`src/rtl/max7219_rx.sv`:
```
// MAX7219-compatible serial receiver: oversampled SPI frame capture plus register file.
// Optional daisy-chain output enabled by defining MAX7219_RX_DOUT_EN.
module max7219_rx (
  input  logic       clk,
  input  logic       reset_n,
  input  logic       spi_clk,
  input  logic       din,
  input  logic       cs,
  input  logic [2:0] rd_digit,
  output logic [7:0] rd_data,
  output logic [7:0] decode_mode,
  output logic [3:0] intensity,
  output logic [2:0] scan_limit,
  output logic       shutdown_n,
  output logic       display_test,
  output logic       wr_valid,
  output logic [3:0] wr_addr,
  output logic [7:0] wr_data,
  output logic       frame_err,
  output logic       dout
);

  // Bits [15:12] only matter when they are forwarded on dout.
`ifdef MAX7219_RX_DOUT_EN
  localparam int unsigned SW = 16;
`else
  localparam int unsigned SW = 12;
`endif

  typedef enum logic [1:0] {
    IDLE,
    SHIFT,
    COMMIT
  } state_t;

  state_t        state;
  logic          sclk_s1, sclk_s2, sclk_s3;
  logic          din_s1, din_s2, din_s3;
  logic          cs_s1, cs_s2, cs_s3;
  logic [1:0]    sync_ok;
  logic          armed;
  logic          sclk_rise, cs_rise, cs_fall;
  logic [4:0]    bit_cnt, cnt_nxt;
  logic [SW-1:0] shreg, shreg_nxt;
  logic [7:0]    digit [8];

  // armed is only set once cs has been genuinely seen high after reset, so a
  // cs that was already low across reset cannot open a frame.
  always_ff @(posedge clk) begin
    if (!reset_n) begin
      sclk_s1 <= 1'b0;
      sclk_s2 <= 1'b0;
      sclk_s3 <= 1'b0;
      din_s1  <= 1'b0;
      din_s2  <= 1'b0;
      din_s3  <= 1'b0;
      cs_s1   <= 1'b1;
      cs_s2   <= 1'b1;
      cs_s3   <= 1'b1;
      sync_ok <= '0;
      armed   <= 1'b0;
    end else begin
      sclk_s1 <= spi_clk;
      sclk_s2 <= sclk_s1;
      sclk_s3 <= sclk_s2;
      din_s1  <= din;
      din_s2  <= din_s1;
      din_s3  <= din_s2;
      cs_s1   <= cs;
      cs_s2   <= cs_s1;
      cs_s3   <= cs_s2;
      sync_ok <= {sync_ok[0], 1'b1};
      if (sync_ok[1] && cs_s2) begin
        armed <= 1'b1;
      end
    end
  end

  assign sclk_rise = sclk_s2 & ~sclk_s3;
  assign cs_rise   = cs_s2 & ~cs_s3;
  assign cs_fall   = ~cs_s2 & cs_s3;

  // Shift happens before the frame-length judgement when both edges coincide.
  always_comb begin
    shreg_nxt = shreg;
    cnt_nxt   = bit_cnt;
    if (sclk_rise) begin
      shreg_nxt = {shreg[SW-2:0], din_s3};
      if (bit_cnt != 5'd31) begin
        cnt_nxt = bit_cnt + 5'd1;
      end
    end
  end

  always_ff @(posedge clk) begin
    if (!reset_n) begin
      state     <= IDLE;
      bit_cnt   <= '0;
      shreg     <= '0;
      wr_valid  <= 1'b0;
      wr_addr   <= '0;
      wr_data   <= '0;
      frame_err <= 1'b0;
    end else begin
      wr_valid  <= 1'b0;
      frame_err <= 1'b0;
      case (state)
        IDLE: begin
          if (cs_fall && armed) begin
            state   <= SHIFT;
            bit_cnt <= '0;
            shreg   <= '0;
          end
        end
        SHIFT: begin
          shreg   <= shreg_nxt;
          bit_cnt <= cnt_nxt;
          if (cs_rise) begin
            if (cnt_nxt[4]) begin
              state <= COMMIT;
            end else begin
              frame_err <= 1'b1;
              state     <= IDLE;
            end
          end
        end
        COMMIT: begin
          wr_valid <= 1'b1;
          wr_addr  <= shreg[11:8];
          wr_data  <= shreg[7:0];
          state    <= IDLE;
        end
        default: state <= IDLE;
      endcase
    end
  end

  // Register file follows the wr_valid pulse, so outputs change one cycle later.
  always_ff @(posedge clk) begin
    if (!reset_n) begin
      for (int unsigned i = 0; i < 8; i++) begin
        digit[i] <= '0;
      end
      decode_mode  <= '0;
      intensity    <= '0;
      scan_limit   <= '0;
      shutdown_n   <= 1'b0;
      display_test <= 1'b0;
      rd_data      <= '0;
    end else begin
      rd_data <= digit[rd_digit];
      if (wr_valid) begin
        case (wr_addr)
          4'h1, 4'h2, 4'h3, 4'h4,
          4'h5, 4'h6, 4'h7, 4'h8: digit[3'(wr_addr - 4'd1)] <= wr_data;
          4'h9: decode_mode  <= wr_data;
          4'hA: intensity    <= wr_data[3:0];
          4'hB: scan_limit   <= wr_data[2:0];
          4'hC: shutdown_n   <= wr_data[0];
          4'hF: display_test <= wr_data[0];
          default: ;
        endcase
      end
    end
  end

`ifdef MAX7219_RX_DOUT_EN
  logic sclk_fall;
  assign sclk_fall = ~sclk_s2 & sclk_s3;

  always_ff @(posedge clk) begin
    if (!reset_n) begin
      dout <= 1'b0;
    end else if (cs_fall) begin
      dout <= 1'b0;
    end else if (sclk_fall) begin
      dout <= shreg[15];
    end
  end
`else
  assign dout = 1'b0;
`endif

endmodule
```
`config.mk`:
```
export PLATFORM = asap7
export DESIGN_NAME = max7219_rx
export DESIGN_NICKNAME = d
export VERILOG_FILES = /design/src/rtl/max7219_rx.sv
export SDC_FILE = /design/constraint.sdc
export NUM_CORES = 1
export LEC_CHECK = 0
export ABC_AREA = 0
export CORE_UTILIZATION = 44
export CORNER = BC
export DETAILED_ROUTE_END_ITERATION = 12
export DONT_BUFFER_PORTS = 1
export GPL_TIMING_DRIVEN = 0
export SKIP_CTS_REPAIR_TIMING = 1
export SLEW_MARGIN = 25
export SYNTH_ARGS = -nofsm -noshare
export SYNTH_HDL_FRONTEND = slang
export SYNTH_SLANG_ARGS = --single-unit
```
`constraint.sdc`:
```
# times in ps, capacitances in fF
create_clock -name clk -period 200 [get_ports clk]
set_clock_uncertainty 5 [all_clocks]
set_input_delay 30 -clock clk [delete_from_list [all_inputs] [get_ports clk]]
set_output_delay 30 -clock clk [all_outputs]
set_load 2 [all_outputs]
```
`asap7_excerpts/config.mk`:
```
# From asap7/config.mk (excerpt)
# The design's config.mk overrides what is set with ?=.
export DONT_USE_CELLS          = *x1p*_ASAP7* *xp*_ASAP7*
export DONT_USE_CELLS          += SDF* ICG*
export PLACE_DENSITY ?= 0.60
export MIN_ROUTING_LAYER       ?= M2
export MIN_CLK_ROUTING_LAYER   ?= M4
export MAX_ROUTING_LAYER       ?= M7
```
`asap7_excerpts/tech.lef`:
```
# From asap7/lef/asap7_tech_1x_201209.lef (excerpt)
LAYER M2
  TYPE ROUTING ;
  DIRECTION HORIZONTAL ;
  WIDTH 0.018 ;
  PITCH 0.045 0.036 ;
END M2
LAYER M3
  TYPE ROUTING ;
  DIRECTION VERTICAL ;
  PITCH 0.036 ;
  WIDTH 0.018 ;
END M3
LAYER M4
  TYPE ROUTING ;
  DIRECTION HORIZONTAL ;
  PITCH 0.048 ;
  WIDTH 0.024 ;
END M4
LAYER M5
  TYPE ROUTING ;
  DIRECTION VERTICAL ;
  PITCH 0.048 ;
  WIDTH 0.024 ;
END M5
LAYER M6
  TYPE ROUTING ;
  DIRECTION HORIZONTAL ;
  PITCH 0.064 ;
  WIDTH 0.032 ;
END M6
LAYER M7
  TYPE ROUTING ;
  DIRECTION VERTICAL ;
  PITCH 0.064 ;
  WIDTH 0.032 ;
  TYPE ROUTING ;
  DIRECTION VERTICAL ;
END M7
# From asap7/lef/asap7sc7p5t_28_R_1x_220121a.lef (excerpt)
SITE asap7sc7p5t
  CLASS CORE ;
  SIZE 0.054 BY 0.270 ;
END asap7sc7p5t
```
`asap7_excerpts/setRC.tcl`:
```
# From asap7/setRC.tcl (excerpt)
# kohm/um and fF/um, for estimates until the routed wires are extracted.
set_layer_rc -layer M2 -resistance 4.62311E-02 -capacitance 1.84542E-01
set_layer_rc -layer M3 -resistance 3.63251E-02 -capacitance 1.53955E-01
set_layer_rc -layer M4 -resistance 2.03083E-02 -capacitance 1.89434E-01
set_layer_rc -layer M5 -resistance 1.93005E-02 -capacitance 1.71593E-01
set_layer_rc -layer M6 -resistance 1.18619E-02 -capacitance 1.76146E-01
set_layer_rc -layer M7 -resistance 1.25311E-02 -capacitance 1.47030E-01
set_wire_rc -signal -resistance 3.23151E-02 -capacitance 1.73323E-01
set_wire_rc -clock -resistance 5.13971E-02 -capacitance 1.44549E-01
```
`asap7_excerpts/cells.lib`:
```
/* Parts of the Liberty data used for synthesis and timing (excerpt, values as in the source). It
   holds, for a selection of cell families, the type with the most total area after synthesis (run
   1). Some cells of the worst setup path after synthesis (run 1) are included. Delay tables are
   given for some arcs of that path, cut to the rows and columns near its slews and loads. Where
   several tables fit an arc's edges, the slowest sets its delay; tables that set no delay on this
   path are left out. The other tables are samples, cut to their first index points. Units and
   nominal conditions, the same in each file, are given once. Other cells, attributes and tables are
   omitted. */
/* asap7/lib/NLDM/asap7sc7p5t_INVBUF_RVT_FF_nldm_220122.lib.gz */
library (asap7sc7p5t_INVBUF_RVT_FF_nldm_211120) {
  delay_model : table_lookup;
  capacitive_load_unit (1,ff);
  leakage_power_unit : "1pW";
  time_unit : "1ps";
  voltage_unit : "1V";
  nom_temperature : 0;
  nom_voltage : 0.77;
  operating_conditions (PVT_0P77V_0C) {
    process : 1;
    temperature : 0;
    voltage : 0.77;
  }
  lu_table_template (delay_template_7x7_x1) {
    variable_1 : input_net_transition;
    variable_2 : total_output_net_capacitance;
  }
  cell (BUFx6f_ASAP7_75t_R) {
    area : 0.1458;
    pin (Y) {
      direction : output;
      function : "A";
      timing () {
        related_pin : "A";
        timing_sense : positive_unate;
        timing_type : combinational;
        cell_fall (delay_template_7x7_x1) {
          index_1 ("5, 10, 20");
          index_2 ("5.76, 11.52");
          values ( \
            "13.293, 16.0337", \
            "14.9841, 17.745", \
            "18.0847, 20.795" \
          );
        }
      }
    }
    pin (A) {
      direction : input;
      capacitance : 1.33316;
      rise_capacitance : 1.33316;
      fall_capacitance : 1.32962;
    }
  }
  cell (INVx2_ASAP7_75t_R) {
    area : 0.05832;
    pin (Y) {
      direction : output;
      function : "!A";
      timing () {
        related_pin : "A";
        timing_sense : negative_unate;
        timing_type : combinational;
        cell_fall (delay_template_7x7_x1) {
          index_1 ("10, 20, 40, 80");
          index_2 ("2.88, 5.76, 11.52");
          values ( \
            "7.70026, 11.1566, 17.8942", \
            "9.84565, 14.151, 21.0103", \
            "12.6278, 18.3764, 26.9845", \
            "15.9492, 23.5895, 35.3561" \
          );
        }
      }
    }
    pin (A) {
      direction : input;
      capacitance : 1.32045;
      rise_capacitance : 1.31949;
      fall_capacitance : 1.32045;
    }
  }
}
/* asap7/lib/NLDM/asap7sc7p5t_OA_RVT_FF_nldm_211120.lib.gz */
library (asap7sc7p5t_OA_RVT_FF_nldm_211120) {
  lu_table_template (delay_template_7x7_x1) {
    variable_1 : input_net_transition;
    variable_2 : total_output_net_capacitance;
  }
  cell (OA211x2_ASAP7_75t_R) {
    area : 0.11664;
    pin (Y) {
      direction : output;
      function : "(A1 * B * C) + (A2 * B * C)";
      timing () {
        related_pin : "B";
        timing_sense : positive_unate;
        timing_type : combinational;
        when : "(A1 * !A2 * C)";
        cell_rise (delay_template_7x7_x1) {
          index_1 ("10, 20, 40");
          index_2 ("1.44, 2.88");
          values ( \
            "21.0047, 23.8775", \
            "23.1398, 26.0131", \
            "26.4805, 29.3783" \
          );
        }
      }
    }
    pin (A1) {
      direction : input;
      capacitance : 0.541166;
      rise_capacitance : 0.536639;
      fall_capacitance : 0.541166;
    }
    pin (A2) {
      direction : input;
      capacitance : 0.570419;
      rise_capacitance : 0.570067;
      fall_capacitance : 0.570419;
    }
    pin (B) {
      direction : input;
      capacitance : 0.437017;
      rise_capacitance : 0.437017;
      fall_capacitance : 0.430291;
    }
    pin (C) {
      direction : input;
      capacitance : 0.447261;
      rise_capacitance : 0.447261;
      fall_capacitance : 0.439142;
    }
  }
  cell (OAI21x1_ASAP7_75t_R) {
    area : 0.11664;
    leakage_power () {
      value : 91.5746;
    }
    pin (Y) {
      direction : output;
      function : "(!A1 * !A2) + (!B)";
    }
    pin (A1) {
      direction : input;
      capacitance : 1.23921;
      rise_capacitance : 1.23921;
      fall_capacitance : 1.22492;
    }
    pin (A2) {
      direction : input;
      capacitance : 1.07892;
      rise_capacitance : 1.07761;
      fall_capacitance : 1.07892;
    }
    pin (B) {
      direction : input;
      capacitance : 1.37889;
      rise_capacitance : 1.37827;
      fall_capacitance : 1.37889;
    }
  }
}
/* asap7/lib/NLDM/asap7sc7p5t_SIMPLE_RVT_FF_nldm_211120.lib.gz */
library (asap7sc7p5t_SIMPLE_RVT_FF_nldm_250407) {
  lu_table_template (delay_template_7x7) {
    variable_1 : input_net_transition;
    variable_2 : total_output_net_capacitance;
  }
  cell (NAND2x1_ASAP7_75t_R) {
    area : 0.08748;
    cell_leakage_power : 73.0228;
    leakage_power () {
      value : 73.0228;
    }
    pin (Y) {
      direction : output;
      function : "(!A) + (!B)";
      timing () {
        related_pin : "B";
        timing_sense : negative_unate;
        timing_type : combinational;
        cell_rise (delay_template_7x7) {
          index_1 ("5, 10, 20");
          index_2 ("0.72, 1.44");
          values ( \
            "6.22961, 8.31209", \
            "7.80387, 9.91639", \
            "10.0462, 12.84" \
          );
        }
      }
    }
    pin (A) {
      direction : input;
      capacitance : 1.07898;
      rise_capacitance : 1.07898;
      fall_capacitance : 1.04531;
    }
    pin (B) {
      direction : input;
      capacitance : 1.08055;
      rise_capacitance : 1.07894;
      fall_capacitance : 1.08055;
    }
  }
  cell (OR3x1_ASAP7_75t_R) {
    area : 0.08748;
    cell_leakage_power : 72.8067;
    leakage_power () {
      value : 72.8067;
    }
    pin (Y) {
      direction : output;
      function : "(A) + (B) + (C)";
    }
    pin (A) {
      direction : input;
      capacitance : 0.653695;
      rise_capacitance : 0.653695;
      fall_capacitance : 0.652467;
    }
    pin (B) {
      direction : input;
      capacitance : 0.613187;
      rise_capacitance : 0.60146;
      fall_capacitance : 0.613187;
    }
    pin (C) {
      direction : input;
      capacitance : 0.646268;
      rise_capacitance : 0.633163;
      fall_capacitance : 0.646268;
    }
  }
  cell (OR5x1_ASAP7_75t_R) {
    area : 0.11664;
    pin (Y) {
      direction : output;
      function : "(A) + (B) + (C) + (D) + (E)";
      timing () {
        related_pin : "E";
        timing_sense : positive_unate;
        timing_type : combinational;
        cell_fall (delay_template_7x7) {
          index_1 ("10, 20, 40");
          index_2 ("0.72, 1.44");
          values ( \
            "32.3439, 35.5111", \
            "33.7983, 36.968", \
            "36.176, 39.3605" \
          );
        }
      }
    }
    pin (A) {
      direction : input;
      capacitance : 0.56734;
      rise_capacitance : 0.56734;
      fall_capacitance : 0.565436;
    }
    pin (B) {
      direction : input;
      capacitance : 0.522478;
      rise_capacitance : 0.511084;
      fall_capacitance : 0.522478;
    }
    pin (C) {
      direction : input;
      capacitance : 0.520474;
      rise_capacitance : 0.508527;
      fall_capacitance : 0.520474;
    }
    pin (D) {
      direction : input;
      capacitance : 0.52088;
      rise_capacitance : 0.508005;
      fall_capacitance : 0.52088;
    }
    pin (E) {
      direction : input;
      capacitance : 0.561649;
      rise_capacitance : 0.547954;
      fall_capacitance : 0.561649;
    }
  }
}
/* asap7/lib/NLDM/asap7sc7p5t_SEQ_RVT_FF_nldm_220123.lib */
library (asap7sc7p5t_SEQ_RVT_FF_nldm_220123) {
  lu_table_template (delay_template_7x7) {
    variable_1 : input_net_transition;
    variable_2 : total_output_net_capacitance;
  }
  power_lut_template (passive_power_template_7x1) {
    variable_1 : input_transition_time;
  }
  cell (DFFHQNx1_ASAP7_75t_R) {
    area : 0.2916;
    leakage_power () {
      value : 150.698;
    }
    pin (QN) {
      direction : output;
      function : "IQN";
      timing () {
        related_pin : "CLK";
        timing_sense : non_unate;
        timing_type : rising_edge;
        cell_rise (delay_template_7x7) {
          index_1 ("5, 10, 20");
          index_2 ("2.88, 5.76");
          values ( \
            "42.5329, 51.6495", \
            "44.0722, 53.2093", \
            "46.6707, 55.7888" \
          );
        }
      }
    }
    pin (CLK) {
      direction : input;
      capacitance : 0.52201;
      rise_capacitance : 0.517449;
      fall_capacitance : 0.52201;
      internal_power () {
        when : "(!D * !QN)";
        fall_power (passive_power_template_7x1) {
          index_1 ("5, 10");
          values ( \
            "0.729938, 0.724046" \
          );
        }
      }
    }
    pin (D) {
      direction : input;
      capacitance : 0.62135;
      rise_capacitance : 0.62135;
      fall_capacitance : 0.619256;
    }
    ff (IQN,IQNN) {
      clocked_on : "CLK";
      next_state : "!D";
    }
  }
}
```
# Yosys cells after proc, flatten, opt, wreduce, memory -nomap -nowiden
# Memories as Yosys holds them, arrays and structs flattened. A register that Yosys moved wholly into a read port is not among the register bits.
# Cells that the tools add are included.
op_classes:
  n_reduce_logical: 17
  div_mod_pow: 0
  add_sub_neg: 2
  shift: 0
  n_bitwise: 6
  mul: 0
  eq_ne: 20
  mux: 22
  n_lt_le_gt_ge: 0
ops:
  columns: ["cell", "n"]
  rows:
  - ["== test 4 bit, second input constant", 6]
  - ["2-to-1 mux 12 bit", 2]
  - ["case mux 12 bit (2 select lines)", 1]
  - ["== test 4 x 3 -> 1 bit, second input constant", 4]
  - ["OR reduction 8 bit", 2]
  - ["2-to-1 mux 5 bit", 3]
  - ["AND reduction 2 bit", 7]
  - ["case mux 5 bit (2 select lines)", 1]
  - ["2-to-1 mux 1 bit", 9]
  - ["== test 4 x 2 -> 1 bit, second input constant", 2]
  - ["2-to-1 mux 8 bit", 1]
  - ["!= test 2 bit, second input constant", 4]
  - ["2-to-1 mux 2 bit", 3]
  - ["AND reduction 3 bit", 2]
  - ["adder 5 x 1 -> 5 bit, second input constant", 1]
  - ["!= test 5 bit, second input constant", 1]
  - ["== test 4 x 1 -> 1 bit, second input constant", 1]
  - ["case mux 2 bit (2 select lines)", 1]
  - ["AND reduction 4 bit", 1]
  - ["AND 1 bit", 3]
  - ["2-to-1 mux 3 bit", 1]
  - ["inverter 1 bit", 3]
  - ["subtractor 3 x 1 -> 3 bit, second input constant", 1]
  - ["== test 2 x 1 -> 1 bit, second input constant", 1]
  - ["5 further kinds", 6]
word_totals:
  mem_bits_rw: 64
  latchBits: 0
  n_memories: 1
  output_inout_bits: 40
  register_bits: 62
  mem_bits_ro: 0
  wordCells: 93
  in_bits: 8
mem_list:
  columns: ["name", "depth", "word_bits", "rd", "rd_clocked_by_memory_dff", "write_ports", "line", "text"]
  rows:
  - ["digit", 8, 8, 1, 1, 8, "45", "logic [7:0] digit [8];"]

# Logic depth before layout (Yosys ltp)
# Gate-level depths: netlist (run 1).
depth:
  depth_word: 8
  depth_mapped: 7
  depth_no_buf: 4

# Least setup slack after synthesis (run 1)
# No wires, ideal clock.
synth_path:
  path_type: "register to register"
  start: "register wr_addr[2]"
  end: "register decode_mode[5]"
  stages_incl_launch_ff: 7
  synth_period_minus_slack_ps: 176.1
  t_required_ps: 179.8
  setup_slack_ps: 23.9
  arrival_time_ps: 155.8
  n_path_buf: 2
  path_cell_list: "DFFHQNx1 > INVx2 > OR5x1 > BUFx6f > BUFx6f > NAND2x1 > OA211x2"
synth_between:
  elab_chain_cells: 2
synth_lines:
  columns: ["element", "line", "text"]
  rows:
  - ["from (decl)", "17", "output logic [3:0] wr_addr,"]
  - ["from (signal assigned)", "129", "wr_addr <= shreg[11:8];"]
  - ["== test 4 bit", "153", "case (wr_addr)"]
  - ["AND reduction 2 bit (no source line)", null, null]
  - ["to (signal assigned)", "156", "4'h9: decode_mode <= wr_data;"]
  - ["to (decl)", "11", "output logic [7:0] decode_mode,"]
# Every way passes these cells.
# A chain may end at the register's enable or synchronous reset.

# Final worst setup path (run 1)
layout_path:
  start: "register wr_data[4]"
  end: "output wr_data[4]"
layout_lines:
  columns: ["element", "line", "text"]
  rows:
  - ["from (decl)", "18", "output logic [7:0] wr_data,"]
  - ["from (signal assigned)", "130", "wr_data <= shreg[7:0];"]
# No word-level cell between the ends.

# Cells and area after synthesis (run 1), for the excerpt's cell types
synth_cell_usage:
  columns: ["cell_type", "n", "total_area_um2"]
  rows:
  - ["DFFHQNx1", 134, 39.074]
  - ["NAND2x1", 86, 7.523]
  - ["OR3x1", 73, 6.386]
  - ["OAI21x1", 49, 5.715]
  - ["OA211x2", 39, 4.549]
  - ["BUFx6f", 4, 0.583]
  - ["OR5x1", 5, 0.583]
  - ["INVx2", 4, 0.233]
  - ["other types (23)", 258, 21.214]
  - ["total", 652, 85.862]

# Slew, load and delay along the worst setup path after synthesis (run 1)
# No wires, ideal clock.
synth_path_start:
  path_type: "register to register"
  launch_clock_arrival_ps: 0.0
synth_path_arcs:
  columns: ["cell_type", "pins", "edge_in_out", "input_transition_ps", "fanout", "load_fF", "cell_delay_ps", "t_out_ps"]
  rows:
  - ["DFFHQNx1", "CLK to QN", "rise to rise", 0.0, 5, 3.69, 43.5, 43.5]
  - ["INVx2", "A to Y", "rise to fall", 30.4, 8, 5.80, 16.4, 59.9]
  - ["OR5x1", "E to Y", "fall to fall", 20.6, 1, 1.33, 36.6, 96.5]
  - ["BUFx6f", "A to Y", "fall to fall", 15.1, 7, 7.81, 17.5, 114.0]
  - ["BUFx6f", "A to Y", "fall to fall", 10.2, 10, 6.72, 15.5, 129.5]
  - ["NAND2x1", "B to Y", "fall to rise", 9.1, 1, 0.44, 6.7, 136.2]
  - ["OA211x2", "B to Y", "rise to rise", 11.0, 1, 0.62, 19.6, 155.8]
synth_capture:
  arrival_time_ps: 155.8
  t_required_ps: 179.8
  setup_slack_ps: 23.9

==> run_summary.xml, run 1 <==
<?xml version="1.0" encoding="UTF-8"?>
<metrics>
  <group name="run_status">
    <metric name="status" unit="">complete, no violations</metric>
  </group>
  <group name="sta">
    <metric name="worst-slew-pin-transition" unit="ps">76.71</metric>
    <metric name="setup_viol" unit="">0</metric>
    <metric name="rsz0062_at_grt" unit="">no</metric>
    <metric name="report.final.slew_viol_count" unit="">0</metric>
    <metric name="final_layout_setup_total_negative_slack" unit="ps">0</metric>
    <metric name="final_hold_viol_count" unit="">0</metric>
    <metric name="period_needed" unit="ps">192.0</metric>
    <metric name="final.period_utilization" unit="">0.9600</metric>
    <metric name="timing.fmax" unit="MHz">5208</metric>
    <metric name="maxSlewHeadroom" unit="">0.7603</metric>
  </group>
  <group name="pwr">
    <metric name="power.sequential.fraction" unit="">0.428</metric>
    <metric name="peakVddDrop" unit="mV">7.412</metric>
    <metric name="cellPowerDensity" unit="nW/um^2">24620</metric>
    <metric name="power.clock.fraction" unit="">0.533</metric>
    <metric name="swShare" unit="">0.2283</metric>
    <metric name="internal-power" unit="uW">1843</metric>
    <metric name="p_sw" unit="uW">545.0</metric>
    <metric name="total_leakage_power" unit="uW">0.06348</metric>
    <metric name="power.combinational.fraction" unit="">0.039</metric>
    <metric name="report.power.total" unit="uW">2388</metric>
  </group>
  <group name="logic_synthesis">
    <metric name="synth-seq-cells" unit="">134</metric>
    <metric name="synth_sequential_area_ratio" unit="">0.4551</metric>
    <metric name="netlist.area_leader.share" unit="">0.4551</metric>
    <metric name="syn_area" unit="um^2">85.86</metric>
    <metric name="synth_simple_gate_area_frac" unit="">0.2581</metric>
    <metric name="synth_top_cell_by_area" unit="">DFFHQNx1_ASAP7_75t_R</metric>
    <metric name="synth_comb_area_leader" unit="">simple AND/OR/NAND/NOR gates</metric>
    <metric name="synth.distinct_cells" unit="">31</metric>
    <metric name="postSynthAreaPerCell" unit="um^2">0.1317</metric>
    <metric name="synthCells" unit="">652</metric>
    <metric name="post_synth_main_area_contributors" unit="">DFFHQNx1_ASAP7_75t_R (46%), NAND2x1_ASAP7_75t_R (8.8%), OR3x1_ASAP7_75t_R (7.4%), OAI21x1_ASAP7_75t_R (6.7%), OA211x2_ASAP7_75t_R (5.3%)</metric>
    <metric name="synth_compound_area_frac" unit="">0.2067</metric>
    <metric name="syn-num-nets" unit="">660</metric>
    <metric name="yosysWarnings" unit="">1</metric>
    <metric name="synthFlopType" unit="">DFFHQNx1_ASAP7_75t_R</metric>
    <metric name="asyncSetResetFlopFracSynth" unit="">0</metric>
    <metric name="synthAdderAreaFrac" unit="">0</metric>
    <metric name="xor_xnor_fraction_of_synth_area" unit="">0</metric>
  </group>
  <group name="detailed_routing">
    <metric name="ant_nets" unit="">0</metric>
    <metric name="dr_total_vias" unit="">5958</metric>
    <metric name="wirelength" unit="um">1927</metric>
    <metric name="detail_route.iter0.violations" unit="">113</metric>
    <metric name="first_pass_drt_iterations" unit="">4</metric>
    <metric name="wl_per_cell" unit="um">2.403</metric>
    <metric name="drc" unit="">0</metric>
    <metric name="via_per_inst" unit="">7.429</metric>
  </group>
  <group name="layout">
    <metric name="flow.area_growth_from_synthesis" unit="%">12.94</metric>
    <metric name="post_route_cells_drive_above_1_share" unit="">0.2871</metric>
    <metric name="insertedDiodeCount" unit="">0</metric>
    <metric name="num-fill-cells" unit="">988</metric>
    <metric name="finalNetCount" unit="">695</metric>
  </group>
  <group name="critical_path">
    <metric name="critical_path_sink_type" unit="">output port</metric>
    <metric name="critical_path_class" unit="">flip-flop to output port</metric>
    <metric name="critical_path.max_fanout" unit="">7</metric>
    <metric name="critPathLaunchType" unit="">flip-flop</metric>
    <metric name="worst_ep_required_time" unit="ps">165</metric>
    <metric name="cp.arrival" unit="ps">157</metric>
  </group>
  <group name="grt">
    <metric name="grt_overflow" unit="">0</metric>
    <metric name="grt_pass1_vias" unit="">5414</metric>
    <metric name="grt_use_total" unit="">0.09093</metric>
    <metric name="grt_start_max_net_pins" unit="">17</metric>
    <metric name="grt_first_pass_wirelength" unit="um">2926</metric>
  </group>
  <group name="cts">
    <metric name="clock_sinks" unit="">134</metric>
    <metric name="cts.root.buffer_cell" unit="">BUFx4_ASAP7_75t_R</metric>
    <metric name="tritoncts" unit="">built</metric>
    <metric name="clock_latency" unit="ps">64</metric>
    <metric name="cts_made_buffers" unit="">17</metric>
    <metric name="htree_levels" unit="">4</metric>
    <metric name="clock_tree_buffer_depth" unit="">2</metric>
    <metric name="path_clk_slew" unit="ps">13</metric>
  </group>
  <group name="place">
    <metric name="routabilityCongestion" unit="">0.5738</metric>
    <metric name="io_buffers" unit="">0</metric>
    <metric name="hpwl" unit="um">1364</metric>
  </group>
  <group name="hold_path">
    <metric name="type_of_the_tightest_min_delay_check" unit="">input pin to flip-flop</metric>
  </group>
  <group name="floorplan">
    <metric name="io_pins" unit="">48</metric>
    <metric name="chipHeight" unit="um">15.97</metric>
    <metric name="fp.dieW" unit="um">15.97</metric>
    <metric name="design.core.area" unit="um^2">191.8</metric>
    <metric name="placementRows" unit="">51</metric>
    <metric name="floorplan.initialDensity" unit="">0.4476</metric>
    <metric name="floorplan.die_area" unit="um^2">255.0</metric>
  </group>
  <group name="job">
    <metric name="maxCapViolCount" unit="">0</metric>
  </group>
</metrics>
==> cells by family after synthesis <==
kind of cell | after synthesis
AND/OR/NAND/NOR | 246
AO/OA/AOI/OAI | 157
flip-flops | 134
buffers and inverters | 114
other | 1
==> power by group through the flow <==
| stage | Combinational [uW] | Clock [uW] | Sequential, uW |
|---|---|---|---|
| 6_report | 92.6 | 1270 | 1020 |
| 3_3_place_gp | 85.0 | 0 | 1050 |
| 2_1_floorplan | 72.3 | 0 | 1050 |
| 3_5_place_dp | 85.2 | 0 | 1060 |
| 5_1_grt | 97.2 | 1310 | 1020 |
| 4_1_cts | 85.4 | 1280 | 1020 |
==> per-layer routing <==
metal | wire length (um) | global-route usage
M7 | 0 | 0
M5 | 32 | 0.01632
M2 | 725 | 0.1961
M6 | 1 | 0
M3 | 1020 | 0.1980
M4 | 146 | 0.02798
==> layout make-up <==
cell class,count,area (um^2),share of cell area
buffer,45,3.689,0.03804
inverter,69,3.193,0.03293
clock buffer,23,5.220,0.05383
timing repair buffer,16,1.166,0.01203
sequential,134,39.07,0.4029
clock inverter,9,1.706,0.01759
multi-input combinational,403,39.91,0.4115
tie,1,0.04374,0.0004511
tap,102,2.974,0.03067
==> final timing paths <==
path | cells past startpoint | to | slack [ps] | from
worst min-delay path | 3 | rd_data[2] | 3 | rd_digit[2]
worst max register to register | 5 | bit_cnt[2] | 9 | state[0]
worst max-delay path | 2 | wr_data[4] | 8 | wr_data[4]
worst min register to register | 1 | cs_s2 | 24 | cs_s1
==> stage by stage <==
step	hold WS, ps	instances	worst slack [ps]	util	instance area (um^2)
global placement	16.06	754	11.06	0.4631	88.84
floorplan	15.80	652	23.94	-	85.86
finish	3.435	802	8.002	0.5055	96.97
global route	0.0008951	802	0.5522	0.5055	96.97
detailed placement	16.07	754	8.978	0.4631	88.84
CTS	-51.19	786	2.148	0.4992	95.76
==> worst max-delay path, cell delays in order (launching register included) <==
cell	delay (ps)
DFFHQNx1_ASAP7_75t_R	35
BUFx2_ASAP7_75t_R	27
INVx1_ASAP7_75t_R	30
==> flip-flops by register name (all words and copies together) (netlist names), 2 cells and up <==
name / cells
digit: 64
shreg: 12
decode_mode: 8
rd_data: 8
wr_data: 8
bit_cnt: 5
intensity: 4
wr_addr: 4
scan_limit: 3
state: 2
sync_ok: 2
==> synth_stat cells (all sizes together) (11+ instances only) <==
| library cell | instances |
|---|---|
| AND3 | 24 |
| NOR2 | 11 |
| INV | 69 |
| OA21 | 20 |
| BUF | 45 |
| OA211 | 39 |
| NAND2 | 88 |
| OAI21 | 49 |
| DFFHQN | 134 |
| AO21 | 24 |
| AOI21 | 14 |
| AND2 | 27 |
| OR3 | 73 |
==> layout by cell type, fill, tap and decap left out, drive strengths merged <==
cell / instances
BUF: 84
DFFHQN: 134
OAI21: 49
OR5: 5
TIELO: 1
OA31: 1
AND3: 24
OA211: 39
INV: 75
OR4: 5
OA21: 20
OAI22: 1
OR3: 73
AO21: 24
AOI211: 1
AND4: 4
NOR2: 11
AND2: 27
CKINVDC: 3
NAND2: 88
OR2: 1
AND5: 8
AOI21: 14
AO33: 8
No activity file was read; power rests on OpenSTA's default activity.
==> run 2: changes to the inputs <==
- GPL_TIMING_DRIVEN: 0 -> default
==> run_summary.xml, run 2 (synthesized netlist as in run 1, its figures left out) <==
<?xml version="1.0" encoding="UTF-8"?>
<metrics>
  <group name="floorplan">
    <metric name="design.core.area" unit="um^2">191.8</metric>
    <metric name="placementRows" unit="">51</metric>
    <metric name="floorplan.die_area" unit="um^2">255.0</metric>
    <metric name="io_pins" unit="">48</metric>
    <metric name="floorplan.initialDensity" unit="">0.4476</metric>
    <metric name="fp.dieW" unit="um">15.97</metric>
    <metric name="chipHeight" unit="um">15.97</metric>
  </group>
  <group name="run_status">
    <metric name="status" unit="">complete, no violations</metric>
  </group>
  <group name="pwr">
    <metric name="total_leakage_power" unit="uW">0.06233</metric>
    <metric name="power.clock.fraction" unit="">0.541</metric>
    <metric name="cellPowerDensity" unit="nW/um^2">25330</metric>
    <metric name="power.combinational.fraction" unit="">0.032</metric>
    <metric name="swShare" unit="">0.2021</metric>
    <metric name="power.sequential.fraction" unit="">0.427</metric>
    <metric name="internal-power" unit="uW">1912</metric>
    <metric name="p_sw" unit="uW">484.4</metric>
    <metric name="peakVddDrop" unit="mV">8.790</metric>
  </group>
  <group name="critical_path">
    <metric name="critical_path_sink_type" unit="">flip-flop</metric>
    <metric name="path_cells" unit="">BUFx2 -&gt; INVx2 -&gt; BUFx6f -&gt; OR3x1 -&gt; OAI21x1</metric>
    <metric name="critPathLaunchType" unit="">input pin</metric>
    <metric name="timing.critical_path.buf_inv" unit="">3</metric>
    <metric name="critical_path.max_fanout" unit="">64</metric>
    <metric name="cp.depth" unit="">5</metric>
    <metric name="critical_path.top_delay_family" unit="">buffers and inverters</metric>
    <metric name="critical_path_class" unit="">input pin to flip-flop</metric>
    <metric name="timing.reg2reg.worst_path_depth" unit="">5</metric>
    <metric name="crit_path_top_delay_cell" unit="">BUFx2_ASAP7_75t_R</metric>
    <metric name="cpPeakStageDelay" unit="ps">59</metric>
    <metric name="cp.arrival" unit="ps">235</metric>
    <metric name="worst_ep_required_time" unit="ps">240</metric>
  </group>
  <group name="sta">
    <metric name="final_hold_viol_count" unit="">0</metric>
    <metric name="timing.fmax" unit="MHz">5135</metric>
    <metric name="worst-slew-pin-transition" unit="ps">178.5</metric>
    <metric name="final.setup.worst_slack" unit="ps">5.273</metric>
    <metric name="report.final.slew_viol_count" unit="">0</metric>
    <metric name="period_needed" unit="ps">194.7</metric>
    <metric name="final.period_utilization" unit="">0.9736</metric>
    <metric name="setup_viol" unit="">0</metric>
    <metric name="maxSlewHeadroom" unit="">0.4422</metric>
    <metric name="final_layout_setup_total_negative_slack" unit="ps">0</metric>
    <metric name="rsz0062_at_grt" unit="">no</metric>
  </group>
  <group name="detailed_routing">
    <metric name="dr_total_vias" unit="">5732</metric>
    <metric name="detail_route.iter0.violations" unit="">155</metric>
    <metric name="drc" unit="">0</metric>
    <metric name="wirelength" unit="um">1762</metric>
    <metric name="ant_nets" unit="">0</metric>
    <metric name="via_per_inst" unit="">7.377</metric>
    <metric name="first_pass_drt_iterations" unit="">4</metric>
    <metric name="wl_per_cell" unit="um">2.268</metric>
  </group>
  <group name="place">
    <metric name="dp_cells" unit="">731</metric>
    <metric name="hpwl" unit="um">1160</metric>
    <metric name="pre_cts_slack" unit="ps">16.05</metric>
    <metric name="io_buffers" unit="">0</metric>
    <metric name="routabilityCongestion" unit="">0.5472</metric>
  </group>
  <group name="job">
    <metric name="maxCapViolCount" unit="">0</metric>
  </group>
  <group name="layout">
    <metric name="layout.cells.most_common" unit="">DFFHQNx1_ASAP7_75t_R</metric>
    <metric name="largest_register_ffs" unit="">64</metric>
    <metric name="largest-register" unit="">digit</metric>
    <metric name="insertedDiodeCount" unit="">0</metric>
    <metric name="flow.area_growth_from_synthesis" unit="%">10.19</metric>
    <metric name="finalNetCount" unit="">670</metric>
    <metric name="stdcell_count" unit="">777</metric>
    <metric name="num-fill-cells" unit="">916</metric>
    <metric name="top_regs" unit="">digit (64), shreg (12)</metric>
    <metric name="post_route_cells_drive_above_1_share" unit="">0.2578</metric>
    <metric name="layout_common_cells" unit="">DFFHQNx1_ASAP7_75t_R (134), NAND2x1_ASAP7_75t_R (86), OR3x1_ASAP7_75t_R (73)</metric>
  </group>
  <group name="hold_path">
    <metric name="type_of_the_tightest_min_delay_check" unit="">input pin to flip-flop</metric>
    <metric name="min_delay_path_depth" unit="">3</metric>
  </group>
  <group name="cts">
    <metric name="clock_sinks" unit="">134</metric>
    <metric name="cts_made_buffers" unit="">17</metric>
    <metric name="htree_levels" unit="">4</metric>
    <metric name="path_clk_slew" unit="ps">12</metric>
    <metric name="clock_tree_buffer_depth" unit="">2</metric>
    <metric name="tritoncts" unit="">built</metric>
    <metric name="clock_latency" unit="ps">62</metric>
    <metric name="cts.root.buffer_cell" unit="">BUFx4_ASAP7_75t_R</metric>
  </group>
  <group name="grt">
    <metric name="grt_overflow" unit="">0</metric>
    <metric name="grt_start_max_net_pins" unit="">69</metric>
    <metric name="grt_use_total" unit="">0.08267</metric>
    <metric name="grt_pass1_vias" unit="">5128</metric>
    <metric name="grt_first_pass_wirelength" unit="um">2691</metric>
  </group>
</metrics>
==> run 2: cell types whose count changed in the layout (fill, tap and decap cells not counted), sizes merged <==
cell     change
CKINVDC      -3
BUF         -21
INV          -1
==> run 2: final cells by class <==
type                       count  area (um^2)  share of cell area
clock buffer                  27        6.007             0.06349
clock inverter                 5       0.4374            0.004623
inverter                      69        3.164             0.03344
multi-input combinational    403        39.91              0.4218
sequential                   134        39.07              0.4130
tap                          102        2.974             0.03144
tie                            1      0.04374           0.0004623
timing repair buffer          36        3.003             0.03175
==> run 2: stage by stage <==
step / hold WS (ps) / power [uW] / instance area (um^2) / utilization
after floorplan: 15.80 / 1127 / 85.86 / -
after global placement: 17.75 / 1115 / 87.14 / 0.4542
after detailed placement: 17.96 / 1115 / 87.14 / 0.4542
after CTS: -48.21 / 2387 / 93.59 / 0.4878
after global routing: 0.5629 / 2440 / 94.61 / 0.4932
final: 3.637 / 2397 / 94.61 / 0.4932
==> run 2: layer usage <==
metal / global-route usage / wire [um]
M4: 0.02646 / 140
M5: 0.01993 / 38
M6: 0 / 0
M3: 0.1724 / 917
M2: 0.1821 / 665
M7: 0 / 0
==> run 2: power groups by stage <==
stage | clock [uW] | combinational (uW) | sequential [uW]
after detailed placement | 0 | 60.3 | 1050
final | 1300 | 76.8 | 1020
after floorplan | 0 | 72.3 | 1050
after CTS | 1300 | 60.6 | 1020
after global routing | 1340 | 80.9 | 1020
after global placement | 0 | 60.4 | 1050
==> run 2: final timing paths <==
kind / from / end / slack [ps]
worst max-delay path: reset_n / digit[2][5] / 5
worst min-delay path: rd_digit[2] / rd_data[5] / 4
worst max register to register: wr_addr[1] / decode_mode[6] / 18
worst min register to register: cs_s1 / cs_s2 / 28
==> run 2: worst register-to-register path: stages (launching register included) <==
cell and delay, ps:
DFFHQNx1_ASAP7_75t_R 60, INVx4_ASAP7_75t_R 13, OR5x1_ASAP7_75t_R 34, BUFx3_ASAP7_75t_R 24, NAND2x1_ASAP7_75t_R 17, OA211x2_ASAP7_75t_R 20
==> run 3: changes to the inputs <==
--- a/config.mk
+++ b/config.mk
@@ -11,4 +11,5 @@
 export DETAILED_ROUTE_END_ITERATION = 12
 export DONT_BUFFER_PORTS = 1
+export RECOVER_POWER = 25
 export SKIP_CTS_REPAIR_TIMING = 1
 export SLEW_MARGIN = 25
--- a/constraint.sdc
+++ b/constraint.sdc
@@ -4,3 +4,3 @@
 set_input_delay 30 -clock clk [delete_from_list [all_inputs] [get_ports clk]]
 set_output_delay 30 -clock clk [all_outputs]
-set_load 2 [all_outputs]
+set_load 10 [all_outputs]
==> run_summary.xml, run 3 (synthesized netlist as in run 1, its figures left out) <==
<?xml version="1.0" encoding="UTF-8"?>
<metrics>
  <group name="run_status">
    <metric name="status" unit="">complete, no violations</metric>
  </group>
  <group name="grt">
    <metric name="grt_pass1_vias" unit="">5138</metric>
    <metric name="grt_overflow" unit="">0</metric>
    <metric name="grt_use_total" unit="">0.08222</metric>
    <metric name="grt_start_max_net_pins" unit="">69</metric>
    <metric name="grt_first_pass_wirelength" unit="um">2681</metric>
  </group>
  <group name="detailed_routing">
    <metric name="wirelength" unit="um">1790</metric>
    <metric name="maxUsedRoutingLayer" unit="">M5</metric>
    <metric name="dr_total_vias" unit="">5811</metric>
    <metric name="via_per_inst" unit="">7.328</metric>
    <metric name="routedLengthm2" unit="um">701</metric>
    <metric name="ant_nets" unit="">0</metric>
    <metric name="route.m3.wl" unit="um">919</metric>
    <metric name="drc" unit="">0</metric>
    <metric name="detail_route.iter0.violations" unit="">161</metric>
    <metric name="routed-wl-m4" unit="um">132</metric>
    <metric name="first_pass_drt_iterations" unit="">4</metric>
    <metric name="wl_per_cell" unit="um">2.257</metric>
  </group>
  <group name="critical_path">
    <metric name="critical_path.max_fanout" unit="">8</metric>
    <metric name="critical_path_sink_type" unit="">output port</metric>
    <metric name="cp.arrival" unit="ps">159</metric>
    <metric name="critical_path_class" unit="">flip-flop to output port</metric>
    <metric name="rrSetupSlack" unit="ps">19</metric>
    <metric name="critical_path.reg2reg.endpoint" unit="">digit[6][3]</metric>
    <metric name="cpPeakStageDelay" unit="ps">55</metric>
    <metric name="worstReg2RegStart" unit="">wr_addr[0]</metric>
    <metric name="path_cells" unit="">INVx2 -&gt; BUFx3</metric>
    <metric name="critPathLaunchType" unit="">flip-flop</metric>
    <metric name="worst_ep_required_time" unit="ps">165</metric>
    <metric name="timing.reg2reg.worst_path_depth" unit="">4</metric>
    <metric name="crit_path_top_delay_cell" unit="">DFFHQNx1_ASAP7_75t_R</metric>
  </group>
  <group name="place">
    <metric name="routabilityCongestion" unit="">0.5424</metric>
    <metric name="pre_cts_slack" unit="ps">17.28</metric>
    <metric name="hpwl" unit="um">1157</metric>
    <metric name="io_buffers" unit="">0</metric>
    <metric name="dp_cells" unit="">743</metric>
  </group>
  <group name="layout">
    <metric name="post_route_cells_drive_above_1_share" unit="">0.2764</metric>
    <metric name="finalNetCount" unit="">686</metric>
    <metric name="top_regs" unit="">digit (64), shreg (12)</metric>
    <metric name="flow.area_growth_from_synthesis" unit="%">12.99</metric>
    <metric name="insertedDiodeCount" unit="">0</metric>
    <metric name="layout_common_cells" unit="">DFFHQNx1_ASAP7_75t_R (132), NAND2x1_ASAP7_75t_R (86), OR3x1_ASAP7_75t_R (73)</metric>
    <metric name="stdcell_count" unit="">793</metric>
    <metric name="layout.cells.most_common" unit="">DFFHQNx1_ASAP7_75t_R</metric>
    <metric name="layout.core_utilization" unit="">0.5057</metric>
    <metric name="largest_register_ffs" unit="">64</metric>
    <metric name="largest-register" unit="">digit</metric>
  </group>
  <group name="floorplan">
    <metric name="fp.dieW" unit="um">15.97</metric>
    <metric name="chipHeight" unit="um">15.97</metric>
    <metric name="floorplan.die_area" unit="um^2">255.0</metric>
    <metric name="design.core.area" unit="um^2">191.8</metric>
    <metric name="placementRows" unit="">51</metric>
    <metric name="floorplan.initialDensity" unit="">0.4476</metric>
    <metric name="io_pins" unit="">48</metric>
  </group>
  <group name="cts">
    <metric name="clock_latency" unit="ps">63</metric>
    <metric name="clock_sinks" unit="">134</metric>
    <metric name="cts_made_buffers" unit="">17</metric>
    <metric name="htree_levels" unit="">4</metric>
    <metric name="clock_tree_buffer_depth" unit="">2</metric>
    <metric name="cts.root.buffer_cell" unit="">BUFx4_ASAP7_75t_R</metric>
    <metric name="tritoncts" unit="">built</metric>
    <metric name="path_clk_slew" unit="ps">12</metric>
  </group>
  <group name="job">
    <metric name="maxCapViolCount" unit="">0</metric>
  </group>
  <group name="pwr">
    <metric name="cellPowerDensity" unit="nW/um^2">24290</metric>
    <metric name="report.power.total" unit="uW">2356</metric>
    <metric name="peakVddDrop" unit="mV">9.649</metric>
    <metric name="total_leakage_power" unit="uW">0.06349</metric>
  </group>
  <group name="sta">
    <metric name="final.period_utilization" unit="">0.9712</metric>
    <metric name="final_hold_viol_count" unit="">0</metric>
    <metric name="report.final.slew_viol_count" unit="">0</metric>
    <metric name="rsz0062_at_grt" unit="">no</metric>
    <metric name="worst-slew-pin-transition" unit="ps">135.6</metric>
    <metric name="maxSlewHeadroom" unit="">0.5763</metric>
    <metric name="final.setup.worst_slack" unit="ps">5.764</metric>
    <metric name="whs" unit="ps">2.604</metric>
    <metric name="setup_viol" unit="">0</metric>
    <metric name="timing.fmax" unit="MHz">5148</metric>
    <metric name="period_needed" unit="ps">194.2</metric>
  </group>
  <group name="hold_path">
    <metric name="type_of_the_tightest_min_delay_check" unit="">input pin to flip-flop</metric>
    <metric name="worstHoldStart" unit="">rd_digit[1]</metric>
    <metric name="min_delay_path_depth" unit="">4</metric>
    <metric name="whs_endpoint" unit="">rd_data[1]</metric>
  </group>
</metrics>
[run 3: cell count changes in the layout (fill, tap and decap cells not counted), sizes merged]
| cell | before | now |
|---|---|---|
| BUF | 63 | 72 |
| CKINVDC | 0 | 7 |
[run 3: how the worst max path moves through the flow]
stage	start	cells past startpoint	slack [ps]	to
finish	wr_addr[0]	2	6	wr_addr[0]
detailed placement	wr_addr[1]	4	17	digit[6][3]
global route	wr_addr[0]	2	0.007	wr_addr[0]
global placement	wr_addr[1]	4	20	digit[6][3]
CTS	wr_addr[3]	3	-12	wr_addr[3]
floorplan	wr_addr[2]	6	11	decode_mode[5]
[run 3: routing by layer]
metal | vias up | global-route usage
M1 | 2280 | -
M2 | 3190 | 0.1805
M3 | 289 | 0.1734
M4 | 52 | 0.02556
M5 | 0 | 0.01852
M6 | 0 | 0
M7 | - | 0
[run 3: report_power, final]
group	total (uW)	internal, uW	switching [uW]
combinational	92.2	32.1	60.0
sequential	1020	1020	3.69
clock	1240	726	516
total	2360	1780	580
[run 3: cell type report]
class / count / area [um^2]
clock buffers: 20 / 4.680
clock inverters: 12 / 2.843
fillers: 926 / 94.83
inverters: 69 / 3.149
multi-input cells: 403 / 39.91
flip-flops and latches: 134 / 39.10
well taps: 102 / 2.974
tie cells: 1 / 0.04374
repair buffers: 52 / 4.316
[run 3: per-stage QoR]
step	cell area (um^2)	TNS, ps
after global routing	97.02	0
after CTS	95.78	-11.53
after detailed placement	88.25	0
final	97.02	0
after floorplan	85.86	0
after global placement	88.25	0
[run 3: worst max-delay path: cells and delay by family, from the launching register on]
kind / cells / cell delay (ps)
buffers and inverters: 2 / 39
flip-flops: 1 / 55
